===== src/rtl/y86_regfile_pkg.sv =====
//------------------------------------------------------------------------------
// Module : y86_pkg
// Brief  : Shared Y86-64 constants: word width, register IDs, icodes.
// Rev    : 1.0 - initial release
//------------------------------------------------------------------------------
`default_nettype none

package y86_pkg;

  localparam int WORD_W = 64;

  localparam logic [3:0] RAX   = 4'h0;
  localparam logic [3:0] RCX   = 4'h1;
  localparam logic [3:0] RDX   = 4'h2;
  localparam logic [3:0] RBX   = 4'h3;
  localparam logic [3:0] RSP   = 4'h4;
  localparam logic [3:0] RBP   = 4'h5;
  localparam logic [3:0] RSI   = 4'h6;
  localparam logic [3:0] RDI   = 4'h7;
  localparam logic [3:0] R8    = 4'h8;
  localparam logic [3:0] R9    = 4'h9;
  localparam logic [3:0] R10   = 4'hA;
  localparam logic [3:0] R11   = 4'hB;
  localparam logic [3:0] R12   = 4'hC;
  localparam logic [3:0] R13   = 4'hD;
  localparam logic [3:0] R14   = 4'hE;
  localparam logic [3:0] RNONE = 4'hF;

  localparam logic [3:0] HALT   = 4'h0;
  localparam logic [3:0] NOP    = 4'h1;
  localparam logic [3:0] RRMOVQ = 4'h2;
  localparam logic [3:0] IRMOVQ = 4'h3;
  localparam logic [3:0] RMMOVQ = 4'h4;
  localparam logic [3:0] MRMOVQ = 4'h5;
  localparam logic [3:0] OPQ    = 4'h6;
  localparam logic [3:0] JXX    = 4'h7;
  localparam logic [3:0] CALL   = 4'h8;
  localparam logic [3:0] RET    = 4'h9;
  localparam logic [3:0] PUSHQ  = 4'hA;
  localparam logic [3:0] POPQ   = 4'hB;

  function automatic logic id_valid(input logic [3:0] id, input int nreg);
    return int'(id) < nreg;
  endfunction

endpackage

`default_nettype wire


===== src/rtl/y86_regfile_rdport.sv =====
//------------------------------------------------------------------------------
// Module : y86_regfile_rdport
// Brief  : One combinational read port; non-register IDs read 0, optional
//          write-to-read forwarding (port M has priority over port E).
// Rev    : 1.0 - initial release
//------------------------------------------------------------------------------
`default_nettype none

module y86_regfile_rdport
  import y86_pkg::*;
#(
  parameter int NREG   = 15,
  parameter bit BYPASS = 1'b0
) (
  input  logic [WORD_W-1:0] regs [NREG],
  input  logic [3:0]        sel,
  input  logic              wen,
  input  logic              rst,
  input  logic [3:0]        dstE,
  input  logic [WORD_W-1:0] valE,
  input  logic [3:0]        dstM,
  input  logic [WORD_W-1:0] valM,
  output logic [WORD_W-1:0] val
);

  logic [WORD_W-1:0] w_stored;

  assign w_stored = id_valid(sel, NREG) ? regs[sel] : '0;

  generate
    if (BYPASS) begin : g_bypass
      always_comb begin
        val = w_stored;
        if (wen && !rst) begin
          if (id_valid(dstM, NREG) && (sel == dstM)) begin
            val = valM;
          end else if (id_valid(dstE, NREG) && (sel == dstE)) begin
            val = valE;
          end
        end
      end
    end else begin : g_no_bypass
      logic w_unused;
      assign w_unused = &{1'b0, wen, rst, dstE, valE, dstM, valM};
      assign val      = w_stored;
    end
  endgenerate

endmodule

`default_nettype wire


===== src/rtl/y86_regfile.sv =====
//------------------------------------------------------------------------------
// Module : y86_regfile
// Brief  : Y86-64 register file, 2 async read + 1 debug read, 2 sync writes.
//          Macro Y86_REGFILE_BYPASS_EN enables forwarding on valA/valB.
// Rev    : 1.0 - initial release
//------------------------------------------------------------------------------
`default_nettype none

module y86_regfile
  import y86_pkg::*;
#(
  parameter int                NREG     = 15,
  parameter logic [WORD_W-1:0] RSP_INIT = 64'h0
) (
  input  logic              clk,
  input  logic              rst,
  input  logic [3:0]        srcA,
  input  logic [3:0]        srcB,
  output logic [WORD_W-1:0] valA,
  output logic [WORD_W-1:0] valB,
  input  logic [3:0]        dstE,
  input  logic [WORD_W-1:0] valE,
  input  logic [3:0]        dstM,
  input  logic [WORD_W-1:0] valM,
  input  logic              wen,
  input  logic [3:0]        dbgSel,
  output logic [WORD_W-1:0] dbgVal
);

`ifdef Y86_REGFILE_BYPASS_EN
  localparam bit c_bypass = 1'b1;
`else
  localparam bit c_bypass = 1'b0;
`endif

  logic [WORD_W-1:0] r_regs [NREG];

  // Port M is written last so it wins a same-register collision (popq %rsp).
  always_ff @(posedge clk) begin
    if (rst) begin
      for (int i = 0; i < NREG; i++) begin
        r_regs[i] <= (i == int'(RSP)) ? RSP_INIT : '0;
      end
    end else if (wen) begin
      if (id_valid(dstE, NREG)) r_regs[dstE] <= valE;
      if (id_valid(dstM, NREG)) r_regs[dstM] <= valM;
    end
  end

  y86_regfile_rdport #(.NREG(NREG), .BYPASS(c_bypass)) u_port_a (
    .regs (r_regs), .sel (srcA), .wen (wen), .rst (rst),
    .dstE (dstE), .valE (valE), .dstM (dstM), .valM (valM), .val (valA)
  );

  y86_regfile_rdport #(.NREG(NREG), .BYPASS(c_bypass)) u_port_b (
    .regs (r_regs), .sel (srcB), .wen (wen), .rst (rst),
    .dstE (dstE), .valE (valE), .dstM (dstM), .valM (valM), .val (valB)
  );

  y86_regfile_rdport #(.NREG(NREG), .BYPASS(1'b0)) u_port_dbg (
    .regs (r_regs), .sel (dbgSel), .wen (wen), .rst (rst),
    .dstE (dstE), .valE (valE), .dstM (dstM), .valM (valM), .val (dbgVal)
  );

endmodule

`default_nettype wire


===== config.mk =====
export PLATFORM = ihp-sg13g2
export DESIGN_NAME = y86_regfile
export DESIGN_NICKNAME = d
export VERILOG_FILES = /design/src/rtl/y86_regfile_pkg.sv /design/src/rtl/y86_regfile_rdport.sv /design/src/rtl/y86_regfile.sv
export SDC_FILE = /design/constraint.sdc
export NUM_CORES = 2
export LEC_CHECK = 0
export BUFFER_PORTS_ARGS = -buffer_cell sg13g2_buf_2
export CAP_MARGIN = 15
export CORE_MARGIN = 20
export CORE_UTILIZATION = 30
export DETAILED_ROUTE_END_ITERATION = 10
export GPL_ROUTABILITY_DRIVEN = 1
export GPL_TIMING_DRIVEN = 0
export PLACE_DENSITY = 0.49
export SLEW_MARGIN = 20
export SYNTH_ARGS = -nofsm -noshare
export SYNTH_HDL_FRONTEND = slang
export SYNTH_SLANG_ARGS = --single-unit

===== constraint.sdc =====
create_clock -name clk -period 1.6 [get_ports clk]
set_clock_uncertainty 0.2 [all_clocks]
set_input_delay 0.16 -clock clk [delete_from_list [all_inputs] [get_ports clk]]
set_output_delay 0.16 -clock clk [all_outputs]
set_load 0.02 [all_outputs]

==> impl_results.md <==
* Worst setup margin at -0.650 ns
* Worst slew pin tran at approximately 0.83 ns
* Max-fanout violation count at 8
* Top-area cell type share of the netlist area at between 30% and 40%
* Most frequent CP cell: o21ai_1
* Final core utilization at 39.8%
* Critical path class: flip-flop to output port
* Top post-synthesis cells by area: dfrbpq_1, mux4_1, a221oi_1
* Tap Cells at 0
* H-tree depth at 5
* Critical Path RT at 1.24 ns
* Pwr Density at about 400 nW/um2
* Final Max Tran Viols at 0
* Die Y at 735 um
* HP Class: input port to flip-flop
* WP data arrival at roughly 1.9 ns
* Crit path time final at 2.25 ns
* Area Overhead vs Synth at 31.9%
* Worst Reg-to-Reg Cells at 14
* Wire per inst at 76.3 um
* Worst skew pair latency at 0.45 ns
* GR Overflow Total at 0
* Synth unique cells at 32
* Origin of the critical flop-to-flop path: r_regs[550]$_SDFFE_PP0P_
* Largest stage delay on the critical path at 0.57 ns
* Syn. warnings at 1
* Nets at about 12000
* CP Capture Type: output port
* Root buffer cell: buf_16
* Vias per cell at 7.94
* Die area at 541000 um2
* Worst path slowest cell: o21ai_1
* Post-DRT Antenna Nets at 0
* WHS Endpoint: r_regs[709]$_SDFFE_PP0P_
* Share of cells above drive strength 1 at 22.7%
* Final Hold Fails at 1
* Chip Width at about 740 um
* Final worst path period share at 141%
* Initial antenna violation count at 35
* Inserted Clock Buffers at 169
* DRC Markers at 0
* CTS max path bufs at 4
* Max IR drop VDD at 0.0163 V
* Synthesized area at 145000 um2
* Cells after synthesis at 8929
* Final setup violation count at 1032
* Fmax at 444 MHz
* Crit path cell chain: inv_1 -> mux2_1 -> o21ai_1 -> a21oi_1 -> o21ai_1 -> buf_2
* CTS tree: built
* IO Port Bufs at 193
* RSZ-0062 raised after global routing: yes
* Status: finished with violations
* Starting Density at a little under a third
* First-pass GRT wire length at 1090000 um
* # Max-Cap Violations at 0
* Startpoint Class: flip-flop
* Largest net degree at the start of global routing at 17
* Top cells by count, synth: o21ai_1, buf_1, dfrbpq_1
* First drt pass iteration count at 5
* Leading area contributor after synthesis: dfrbpq_1
* Most common cell in the synthesized netlist: o21ai_1
* Post-DP HPWL at 743000 um
* # IOs at roughly 340
* Synth Flop Type: dfrbpq_1
* WHS at -0.00393 ns
* Site Rows at 183
* Gp weighted congestion at ~0.6
* Syn avg cell area at between 15 and 20 um2
* Worst rel slew slack at about two thirds
* #FFs+latches synth at 960
* Clock slew seen by the registers of the worst setup and hold paths at 0.03 ns
* Via count at 93400
* Cell family with most CP delay: compound AO/OA/AOI/OAI gates
* Clock sinks at 960
* Top Registers: r_regs: 960 flops
* GRT Util Overall at 20.4%
* Reg-to-Reg End: r_regs[550]$_SDFFE_PP0P_
* Initial drt markers at 13300
* Failing checks: negative hold slack, max-fanout violations, negative setup slack
* Register area share after synthesis at 32.4%
* Pwr Total at 76.4 mW
* Most flops, register: r_regs
* Routed wire length at 897000 um
* CORE AREA at 481000 um2
* WP buf/inv at 2
* Largest register FFs at between 900 and 1000
* Leak at roughly 20000 nW
* R2R setup slack at 0.13 ns
* CP Max Fanout at 3
* Min-delay src: dstM[0]
* Vias in the first global route at 82100
* WHS Path Cells at 6
[worst max path at each step]
stage                             start    endpoint  slack [ns]  depth (start not counted)
2_1_floorplan                   srcA[2]    valA[12]        0.18                          7
3_5_place_dp                  dbgSel[1]   dbgVal[5]       -3.12                         13
5_1_grt        r_regs[511]$_SDFFE_PP0P_    valA[63]       -0.81                          6
3_3_place_gp                  dbgSel[1]  dbgVal[26]       -1.02                         10
4_1_cts        r_regs[511]$_SDFFE_PP0P_    valA[63]       -0.70                          6
6_report       r_regs[255]$_SDFFE_PP0P_    valA[63]       -0.65                          6
[layout make-up]
class / instances / area, um2
tie cells: 960 / 6970
multi-input cells: 5437 / 73600
clock buffers: 177 / 8030
fillers: 29800 / 289000
plain buffers: 1525 / 22500
diodes: 24 / 131
repair buffers: 1993 / 28600
flip-flops and latches: 960 / 47500
inverters: 681 / 4050
[stage by stage]
stage	setup TNS (ns)	worst slack (ns)	hold slack, ns	cells	cell area, um2
2_1_floorplan	0	0.177	0.104	9888	152000
5_1_grt	-198.54	-0.806	-0.0955	11700	191000
6_report	-256.41	-0.650	-0.00393	11800	191000
3_5_place_dp	-1132.89	-3.12	0.130	11000	161000
3_3_place_gp	-339.49	-1.02	0.118	10100	154000
4_1_cts	-255.92	-0.698	-0.134	11600	187000
[placed cells by master, fill, tap and decap left out, types with 471 or more instances in the layout]
cell type | synthesis | routed
o21ai_1 | 1156 | 1156
buf_16 | 70 | 507
buf_8 | 196 | 471
buf_2 | 162 | 531
inv_1 | 678 | 568
a221oi_1 | 777 | 777
mux2_1 | 543 | 524
nor2_1 | 608 | 572
dfrbpq_1 | 960 | 695
nand2b_1 | 740 | 740
buf_1 | 1120 | 1629
tiehi | 1 | 960
mux4_1 | 500 | 500
[per-layer routing]
metal	wire, um	GRT usage (%)	part of all wire (%)
Metal2	316000	38.3	35
Metal3	394000	33.1	44
Metal4	145000	8.04	16
Metal5	42300	2.94	4.7
[where the power goes]
part           internal, mW  switching [mW]
registers              33.8           0.381
logic                  6.94            9.63
clock network          16.1            9.56
[worst reg2reg max path: stages, from the launching register on]
cell and delay, ns:
dfrbpq_2 0.19, inv_2 0.03, buf_1 0.06, buf_1 0.06, buf_1 0.06, buf_1 0.06
buf_1 0.07, buf_1 0.07, buf_1 0.07, buf_1 0.07, buf_1 0.07, buf_1 0.06
buf_1 0.06, buf_1 0.06, a221oi_1 0.14
[cell families after synthesis]
group / Yosys count / share of synthesized area, %
buf+inv: 2531 / 17.6
compound gates: 2307 / 17.6
simple gates: 2087 / 12.5
mux: 1043 / 19.9
flops: 960 / 32.4
other cells: 1 / 0.00500
[what timing repair did]
item	4_1_cts	5_1_grt
endpoints found under the hold margin	650	53
setup buffers	554	194
gates resized for setup	1896	471
hold buffers	155	13
pin swaps	249	227
endpoints found under the setup margin	962	1053
(Power assumes the default switching activity.)
